## src/rtl/fetch_unit_if.sv

```systemverilog
// fetch_unit_if
// Decode-side handshake between the fetch stage and instruction decode.
//   instr_valid   : fetch -> decode, an instruction is being offered
//   instr_ready   : decode -> fetch, decode accepts the offered instruction
//   instr_opcode  : fetched opcode byte
//   instr_operand : operand byte, zero for 1-byte instructions
//   instr_pc      : address of the offered opcode
// Modports: master (fetch side) and slave (decode side).
interface fetch_unit_if #(
    parameter int ADDR_W = 8,
    parameter int DATA_W = 8
);
    logic              instr_valid;
    logic              instr_ready;
    logic [DATA_W-1:0] instr_opcode;
    logic [DATA_W-1:0] instr_operand;
    logic [ADDR_W-1:0] instr_pc;

    modport master (
        output instr_valid,
        output instr_opcode,
        output instr_operand,
        output instr_pc,
        input  instr_ready
    );

    modport slave (
        input  instr_valid,
        input  instr_opcode,
        input  instr_operand,
        input  instr_pc,
        output instr_ready
    );
endinterface

```

## src/rtl/fetch_unit.sv

```systemverilog
// fetch_unit
// Instruction fetch stage feeding decode, and the only producer of the
// program counter. The pc register downstream loads pc_next every cycle,
// so holding the PC means driving pc_q straight back.
// Instructions are 1 or 2 bytes; bit LONG_BIT of the opcode marks a
// trailing operand byte. Instruction memory is synchronous (data one
// cycle after imem_en).
// Ports:
//   clk, rst        : clock (rising edge), asynchronous active-low reset
//   pc_q / pc_next  : current PC in, next PC out (combinational)
//   imem_en/addr    : instruction memory read request
//   imem_rdata      : instruction memory read data
//   dec             : decode handshake (fetch_unit_if.master)
//   redirect_valid/redirect_pc : taken branch/jump, flushes the fetch
//   perf_instr_cnt / perf_stall_cnt : performance counters
// Optional feature: define FETCH_PERF_EN to build saturating counters of
// accepted instructions and back-pressure cycles; otherwise both counter
// outputs are tied to zero and no counter flops exist.
module fetch_unit #(
    parameter int ADDR_W   = 8,
    parameter int DATA_W   = 8,
    parameter int LONG_BIT = 7
) (
    input  logic              clk,
    input  logic              rst,
    input  logic [ADDR_W-1:0] pc_q,
    output logic [ADDR_W-1:0] pc_next,
    output logic              imem_en,
    output logic [ADDR_W-1:0] imem_addr,
    input  logic [DATA_W-1:0] imem_rdata,
    fetch_unit_if.master      dec,
    input  logic              redirect_valid,
    input  logic [ADDR_W-1:0] redirect_pc,
    output logic [15:0]       perf_instr_cnt,
    output logic [15:0]       perf_stall_cnt
);

    typedef enum logic [1:0] {
        S_OP   = 2'd0,
        S_OPW  = 2'd1,
        S_ARGW = 2'd2,
        S_VAL  = 2'd3
    } state_t;

    state_t            state_q, state_d;
    logic [DATA_W-1:0] opcode_q, opcode_d;
    logic [DATA_W-1:0] operand_q, operand_d;
    logic [ADDR_W-1:0] ipc_q, ipc_d;
    logic              instr_valid;

    always_ff @(posedge clk or negedge rst) begin
        if (!rst) begin
            state_q   <= S_OP;
            opcode_q  <= '0;
            operand_q <= '0;
            ipc_q     <= '0;
        end else begin
            state_q   <= state_d;
            opcode_q  <= opcode_d;
            operand_q <= operand_d;
            ipc_q     <= ipc_d;
        end
    end

    // The PC only advances on an accepted handshake; every other cycle it
    // is held by feeding pc_q back. Redirect overrides everything except
    // reset, and suppresses any read since its data would be thrown away.
    // The combinational outputs are forced to zero while reset is held.
    always_comb begin
        state_d     = state_q;
        opcode_d    = opcode_q;
        operand_d   = operand_q;
        ipc_d       = ipc_q;
        imem_en     = 1'b0;
        imem_addr   = pc_q;
        pc_next     = pc_q;
        instr_valid = 1'b0;

        case (state_q)
            S_OP: begin
                imem_en = 1'b1;
                state_d = S_OPW;
            end
            S_OPW: begin
                opcode_d = imem_rdata;
                ipc_d    = pc_q;
                if (imem_rdata[LONG_BIT]) begin
                    imem_en   = 1'b1;
                    imem_addr = pc_q + ADDR_W'(1);
                    state_d   = S_ARGW;
                end else begin
                    operand_d = '0;
                    state_d   = S_VAL;
                end
            end
            S_ARGW: begin
                operand_d = imem_rdata;
                state_d   = S_VAL;
            end
            S_VAL: begin
                instr_valid = ~redirect_valid;
                if (instr_valid && dec.instr_ready) begin
                    pc_next = pc_q + (opcode_q[LONG_BIT] ? ADDR_W'(2) : ADDR_W'(1));
                    state_d = S_OP;
                end
            end
            default: state_d = S_OP;
        endcase

        if (redirect_valid) begin
            state_d   = S_OP;
            pc_next   = redirect_pc;
            imem_en   = 1'b0;
            imem_addr = pc_q;
            opcode_d  = opcode_q;
            operand_d = operand_q;
            ipc_d     = ipc_q;
        end

        if (!rst) begin
            pc_next     = '0;
            imem_en     = 1'b0;
            imem_addr   = '0;
            instr_valid = 1'b0;
        end
    end

    assign dec.instr_valid   = instr_valid;
    assign dec.instr_opcode  = opcode_q;
    assign dec.instr_operand = operand_q;
    assign dec.instr_pc      = ipc_q;

`ifdef FETCH_PERF_EN
    logic [15:0] instr_cnt_q, instr_cnt_d;
    logic [15:0] stall_cnt_q, stall_cnt_d;

    // Both counters stick at all-ones rather than wrapping.
    always_comb begin
        instr_cnt_d = instr_cnt_q;
        stall_cnt_d = stall_cnt_q;
        if (instr_valid && dec.instr_ready && (instr_cnt_q != 16'hFFFF)) begin
            instr_cnt_d = instr_cnt_q + 16'd1;
        end
        if (instr_valid && !dec.instr_ready && (stall_cnt_q != 16'hFFFF)) begin
            stall_cnt_d = stall_cnt_q + 16'd1;
        end
    end

    always_ff @(posedge clk or negedge rst) begin
        if (!rst) begin
            instr_cnt_q <= '0;
            stall_cnt_q <= '0;
        end else begin
            instr_cnt_q <= instr_cnt_d;
            stall_cnt_q <= stall_cnt_d;
        end
    end

    assign perf_instr_cnt = instr_cnt_q;
    assign perf_stall_cnt = stall_cnt_q;
`else
    assign perf_instr_cnt = '0;
    assign perf_stall_cnt = '0;
`endif

endmodule

```

## src/flat_wrapper.sv

```systemverilog
// flat-port wrapper written by rule: the top's interface ports become plain ports
module fetch_unit_flat 
#(
    parameter int ADDR_W   = 8,
    parameter int DATA_W   = 8,
    parameter int LONG_BIT = 7
)
  (clk, rst, pc_q, pc_next, imem_en, imem_addr, imem_rdata, redirect_valid, redirect_pc, perf_instr_cnt, perf_stall_cnt, dec_instr_valid, dec_instr_opcode, dec_instr_operand, dec_instr_pc, dec_instr_ready);
  fetch_unit_if #(.ADDR_W(ADDR_W), .DATA_W(DATA_W)) dec_i ();
  input  logic clk;
  input  logic rst;
  input  logic [ADDR_W-1:0] pc_q;
  output logic [ADDR_W-1:0] pc_next;
  output logic imem_en;
  output logic [ADDR_W-1:0] imem_addr;
  input  logic [DATA_W-1:0] imem_rdata;
  input  logic redirect_valid;
  input  logic [ADDR_W-1:0] redirect_pc;
  output logic [15:0] perf_instr_cnt;
  output logic [15:0] perf_stall_cnt;
  output wire logic [$bits(dec_i.instr_valid)-1:0] dec_instr_valid;
  output wire logic [$bits(dec_i.instr_opcode)-1:0] dec_instr_opcode;
  output wire logic [$bits(dec_i.instr_operand)-1:0] dec_instr_operand;
  output wire logic [$bits(dec_i.instr_pc)-1:0] dec_instr_pc;
  input wire logic [$bits(dec_i.instr_ready)-1:0] dec_instr_ready;
  assign dec_instr_valid = dec_i.instr_valid;
  assign dec_instr_opcode = dec_i.instr_opcode;
  assign dec_instr_operand = dec_i.instr_operand;
  assign dec_instr_pc = dec_i.instr_pc;
  assign dec_i.instr_ready = dec_instr_ready;
  fetch_unit #(.ADDR_W(ADDR_W), .DATA_W(DATA_W), .LONG_BIT(LONG_BIT)) u_core (.clk(clk), .rst(rst), .pc_q(pc_q), .pc_next(pc_next), .imem_en(imem_en), .imem_addr(imem_addr), .imem_rdata(imem_rdata), .dec(dec_i), .redirect_valid(redirect_valid), .redirect_pc(redirect_pc), .perf_instr_cnt(perf_instr_cnt), .perf_stall_cnt(perf_stall_cnt));
endmodule
```

## config.mk

```make
export PLATFORM = ihp-sg13g2
export DESIGN_NAME = fetch_unit_flat
export DESIGN_NICKNAME = d
export VERILOG_FILES = /design/src/rtl/fetch_unit_if.sv /design/src/rtl/fetch_unit.sv /design/src/flat_wrapper.sv
export SDC_FILE = /design/constraint.sdc
export NUM_CORES = 1
export LEC_CHECK = 0
export BUFFER_PORTS_ARGS = -buffer_cell sg13g2_buf_4
export CAP_MARGIN = 40
export CORE_MARGIN = 24
export CORE_UTILIZATION = 35
export DETAILED_ROUTE_END_ITERATION = 8
export GPL_TIMING_DRIVEN = 0
export PLACE_DENSITY = 0.64
export SLEW_MARGIN = 20
export SYNTH_ARGS = -nofsm -noshare
export SYNTH_HDL_FRONTEND = slang
export SYNTH_SLANG_ARGS = --single-unit
```

## constraint.sdc

```tcl
create_clock -name clk -period 2.4 [get_ports clk]
set_input_delay 0.48 -clock clk [delete_from_list [all_inputs] [get_ports clk]]
set_output_delay 0.48 -clock clk [all_outputs]
set_load 0.01 [all_outputs]
```

==> results.json, run 1 <==
{
  "critPathKind": "in -> out",
  "yosys.area.top_type_share": 0.424,
  "netlist_top_cells_area": "dfrbpq_1 42%, buf_1 8.5%, mux2_1 7.9%, a21oi_1 6.3%, o21ai_1 5.4%",
  "grt_overflow_total": 0,
  "yosys.area.top_type": "dfrbpq_1",
  "tightestPinTransition_ns": 0.251,
  "switchingPower_w": 0.000262,
  "cts-root-buf": "buf_4",
  "skew_ns": 0.00277,
  "power.internal_w": 0.000944,
  "grt_pass1_wl_mm": 12.3,
  "cts_setup_buffers": 0,
  "drt-initial-drc-count": 88,
  "drc": 0,
  "design_area_um2": 4410,
  "rsz0062_at_grt": "false",
  "final-max-slew-violation-count": 0,
  "die_area_um2": 19800,
  "max_slew_margin": 0.900,
  "max_freq_mhz": 475,
  "cap_violations": 0,
  "synth_sequential_area_ratio": 0.424,
  "fin_nets": 353,
  "start_util": 0.375,
  "critPathLaunchType": "input pin",
  "die_x_um": 141,
  "tns_ns": 0,
  "ys_types": 29,
  "switching_share": 0.217,
  "cts.path.max_buffers": 2,
  "grt_max_degree": 9,
  "layout_commonest_cell": "buf_4",
  "synthCells": 205,
  "cts-resized-gates": 0,
  "final.min_clock_period_ns": 2.10,
  "ir_worst_vdd_uv": 3060,
  "antenna_found_initial": 0,
  "crit_arrival_ns": 1.62,
  "grt_use_total": 0.0575,
  "drt-wirelength-per-cell_um": 25.6,
  "status": "finished, final reports clean",
  "grt_pass1_vias": 1756,
  "tap_cells": 0,
  "drtPass1Iterations": 4,
  "pwr-share-clk": 0.143,
  "ant_nets": 0,
  "fin_crit_sh": 0.877,
  "final_cell_mix": "76 x buf_4, 48 x buf_1, 32 x tielo",
  "worstPathRequired_ns": 1.92,
  "numClockSinks": 26,
  "postCtsHoldBufs": 0,
  "critPathMaxFanout": 8,
  "ys_ff_latch": 26,
  "hpwlAfterDp_mm": 7.14,
  "placementRows": 23,
  "cts_htree_levels": 2,
  "setup_viol": 0,
  "power_density_nw_per_um2": 274,
  "gp_congestion": 0.551,
  "netlist_area_um2": 3000,
  "synthToLayoutAreaGrowth_pct": 46.8,
  "numCtsBuffers": 5,
  "p_leak_nw": 252,
  "boundaryPins": 102,
  "die_h_um": 141,
  "endpoint_kind": "output port",
  "viasPerCell": 4.98,
  "yosys_warnings": 1,
  "io_buffers": 69,
  "cts_tree": "done",
  "core_area_um2": 8010,
  "routed_wl_mm": 8.32,
  "diodes": 0,
  "seqPwrFrac": 0.596,
  "clk_pin_slew_ns": 0.04,
  "drive_gt1_frac": 0.258,
  "placed_cell_area_um2": 4320,
  "hold_violations": 0,
  "worstSkewPairLatency_ns": 0.20,
  "power_frac_comb": 0.261,
  "vias": 1620,
  "syn_avg_cell_area_um2": 14.6,
  "min_path_type": "reg -> reg",
  "drv_fanout": 0
}
final cells by class:
cell class | instances | area (um2)
Tie cell | 32 | 232
Clock inverter | 2 | 10.9
Buffer | 41 | 334
Clock buffer | 5 | 72.6
Fill cell | 480 | 3610
Multi-Input combinational cell | 130 | 1350
Timing Repair Buffer | 82 | 1100
Sequential cell | 26 | 1270
Inverter | 7 | 38.1
sequential cells by signal, indices dropped and copies added, names as in the netlist:
| name | flops |
|---|---|
| u_core.state_q | 2 |
| u_core.dec.instr_opcode | 8 |
| u_core.dec.instr_pc | 8 |
| u_core.dec.instr_operand | 8 |
worst max-delay path, stage by stage:
cell and delay, ns:
buf_4 0.06, buf_4 0.07, buf_1 0.14, nand2b_2 0.20
nor4_1 0.27, nand2_1 0.10, a221oi_1 0.16, buf_4 0.14
cell usage after synthesis, drive strengths merged:
library cell / number
inv: 7
tielo: 1
nand3b: 1
nand2b: 2
a22oi: 1
o21ai: 18
nor4: 3
nand2: 11
and3: 1
or3: 5
or2: 2
nand4: 2
and4: 2
mux2: 13
a21oi: 21
nand3: 4
buf: 41
xnor2: 5
dfrbpq: 26
nor3: 14
xor2: 2
a221oi: 1
nor2: 22
path summary, 6_finish.rpt:
path / start / endpoint / slack [ns] / cells after the start
max: redirect_valid / pc_next[6] / 0.30 / 8
max reg2reg: u_core.state_q[0] / u_core.dec.instr_pc[3] / 0.96 / 8
min reg2reg: u_core.dec.instr_pc[5] / u_core.dec.instr_pc[5] / 0.29 / 2
max in group asynchronous: rst / u_core.dec.instr_operand[0] / 1.38 / 3
min: u_core.dec.instr_pc[5] / u_core.dec.instr_pc[5] / 0.29 / 2
min in group asynchronous: rst / u_core.dec.instr_operand[4] / 0.47 / 1
power groups by stage:
stage	combinational [W]	sequential, W	clock, W
after detailed placement	0.000318	0.000727	0
final	0.000315	0.000719	0.000172
after CTS	0.000318	0.000721	0.000178
after floorplan	0.000117	0.000735	0
after global routing	0.000346	0.000726	0.000198
after global placement	0.000310	0.000725	0
cell families (layout without fill, tap and decap cells):
logic type | Yosys count | count (layout) | share of synthesized area
AO/OA/AOI/OAI | 41 | 41 | 0.126
buffers and inverters | 48 | 137 | 0.124
AND/OR/NAND/NOR | 69 | 69 | 0.210
multiplexers | 13 | 13 | 0.0786
other | 1 | 32 | 0.00242
flip-flops | 26 | 26 | 0.424
XOR/XNOR | 7 | 7 | 0.0339
layer usage:
metal   GRT usage  wire [um]  share of wire  vias up
Metal1          -          -              -      902
Metal2      0.137       4300           0.52      711
Metal3     0.0972       3980           0.48        7
Metal4   0.000235         36         0.0043        0
Metal5          0          0              0        -
metrics by stage:
step	setup slack (ns)	utilization	hold slack, ns	instances	total power, W
floorplan	0.715	-	0.288	236	0.000852
global placement	0.462	0.528	0.277	305	0.00104
detailed placement	0.273	0.539	0.285	318	0.00104
CTS	0.272	0.550	0.294	325	0.00122
global route	0.215	0.550	0.311	325	0.00127
finish	0.295	0.550	0.292	325	0.00121
(Power assumes the default switching activity.)
==> run 2, diff against run 1 <==
- BUFFER_PORTS_ARGS: -buffer_cell sg13g2_buf_4 -> default
- DONT_BUFFER_PORTS: default -> 1
- PLACE_DENSITY: 0.64 -> 0.5
- clock period: 2.4 -> 2.7 ns (I/O delays scaled with it)
==> run 2 against run 1 <==
  * Register-to-register slack better by 0.30 ns
  * Wire length is 3.1% lower
  * Critical path depth is 2 lower
  * Largest power group unchanged
  * Critical endpoint unchanged
==> results.json, run 2 (synthesis results as in run 1) <==
{
  "io_buffers": 0,
  "hold_violations": 0,
  "gp_congestion": 0.552,
  "drive_gt1_frac": 0.0595,
  "drt-wirelength-per-cell_um": 32.0,
  "hpwlAfterDp_mm": 6.69,
  "setup_viol": 0,
  "start_util": 0.375,
  "status": "finished, final reports clean",
  "postCtsHoldBufs": 0,
  "max_freq_mhz": 479,
  "ant_nets": 0,
  "die_h_um": 141,
  "fin_nets": 280,
  "die_area_um2": 19800,
  "cts-resized-gates": 0,
  "rsz0062_at_grt": "false",
  "worstSkewPairLatency_ns": 0.19,
  "cts_setup_buffers": 0,
  "cts_tree": "done",
  "final.min_clock_period_ns": 2.09,
  "min_path_type": "reg -> reg",
  "drc": 0,
  "worstPathRequired_ns": 2.16,
  "boundaryPins": 102,
  "drv_fanout": 0,
  "endpoint_kind": "output port",
  "crit_path_max_incr_delay_ns": 0.25,
  "diodes": 0,
  "crit_arrival_ns": 1.55,
  "final_cell_mix": "44 x buf_1, 32 x tielo, 26 x dfrbpq_1",
  "ir_worst_vdd_uv": 1720,
  "fin_crit_sh": 0.773,
  "cts.path.max_buffers": 2,
  "grt_overflow_total": 0,
  "vias": 1411,
  "antenna_found_initial": 0,
  "grt_pass1_vias": 1475,
  "drt-initial-drc-count": 56,
  "routed_wl_mm": 8.06,
  "grt_pass1_wl_mm": 11.2,
  "critPathLaunchType": "input pin",
  "tightestPinTransition_ns": 0.243,
  "cap_violations": 0,
  "crit_start": "redirect_valid",
  "grt_use_total": 0.0540,
  "fillCellCount": 532,
  "critPathMaxFanout": 8,
  "max_slew_margin": 0.903,
  "final_cell_count_no_fill": 252,
  "viasPerCell": 5.60,
  "cts-root-buf": "buf_4",
  "worstHoldStart": "u_core.dec.instr_pc[1]",
  "synthToLayoutAreaGrowth_pct": 12.5,
  "critPathKind": "in -> out",
  "numClockSinks": 26,
  "timing.rr.start": "u_core.state_q[0]",
  "worstPathCellList": "buf_4, buf_1, nand2b_2, nor4_1, nand2_1, a221oi_1",
  "skew_ns": 0.00397,
  "cp_slowest_cell": "nor4_1",
  "drtPass1Iterations": 3,
  "die_x_um": 141,
  "final-max-slew-violation-count": 0,
  "clk_pin_slew_ns": 0.05,
  "layout_commonest_cell": "buf_1",
  "power_density_nw_per_um2": 281,
  "core_area_um2": 8010,
  "placementRows": 23,
  "dp_cells": 245,
  "tns_ns": 0,
  "power.total_w": 0.000948,
  "cts_htree_levels": 2,
  "tap_cells": 0,
  "grt_max_degree": 28,
  "p_leak_nw": 296,
  "numCtsBuffers": 5
}
[run 2: cell types whose count changed in the layout (fill, tap and decap cells not counted), sizes merged]
cell  before  now
buf      128   55
[run 2: worst paths after layout]
kind / to / slack (ns) / cells after the start
hold reg to reg: u_core.dec.instr_pc[1] / 0.34 / 2
min in group asynchronous: u_core.dec.instr_pc[6] / 0.44 / 0
max in group asynchronous: u_core.state_q[1] / 2.23 / 0
setup reg to reg: u_core.dec.instr_pc[2] / 1.26 / 8
setup / recovery: pc_next[6] / 0.61 / 6
hold / removal: u_core.dec.instr_pc[1] / 0.34 / 2
[run 2: worst max-delay path: cells and delay by family]
kind,cells,cell delay (ns)
AND/OR/NAND/NOR,3,0.56
AO/OA/AOI/OAI,1,0.23
buffers and inverters,2,0.22
[run 2: report_power, final]
group / internal, W / switching [W] / total, W
clock: 0.0000709 / 0.0000860 / 0.000157
combinational: 0.0000599 / 0.0000680 / 0.000128
sequential: 0.000612 / 0.0000517 / 0.000663
[run 2: final cells by class]
cell class              count  area [um2]  share of cell area
flip-flops and latches     26        1270               0.377
plain buffers              41         334              0.0989
clock buffers               5        72.6              0.0215
inverters                   7        38.1              0.0113
tie cells                  32         232              0.0688
multi-input cells         130        1350               0.399
repair buffers              9        65.3              0.0194
clock inverters             2        10.9             0.00323
[run 2: per-stage QoR]
stage | hold slack [ns] | area (um2) | util | setup slack, ns
3_3_place_gp | 0.325 | 3230 | 0.403 | 0.753
3_5_place_dp | 0.325 | 3290 | 0.411 | 0.594
4_1_cts | 0.343 | 3370 | 0.421 | 0.590
6_report | 0.335 | 3370 | 0.421 | 0.614
5_1_grt | 0.353 | 3370 | 0.421 | 0.507
2_1_floorplan | 0.288 | 3230 | - | 0.895
[run 2: per-layer routing]
layer | wire length [um] | share of wire | up-vias | track usage
Metal1 | - | - | 752 | -
Metal2 | 4090 | 0.51 | 650 | 0.124
Metal3 | 3950 | 0.49 | 9 | 0.0945
Metal4 | 24 | 0.0030 | 0 | 0
Metal5 | 0 | 0 | - | 0
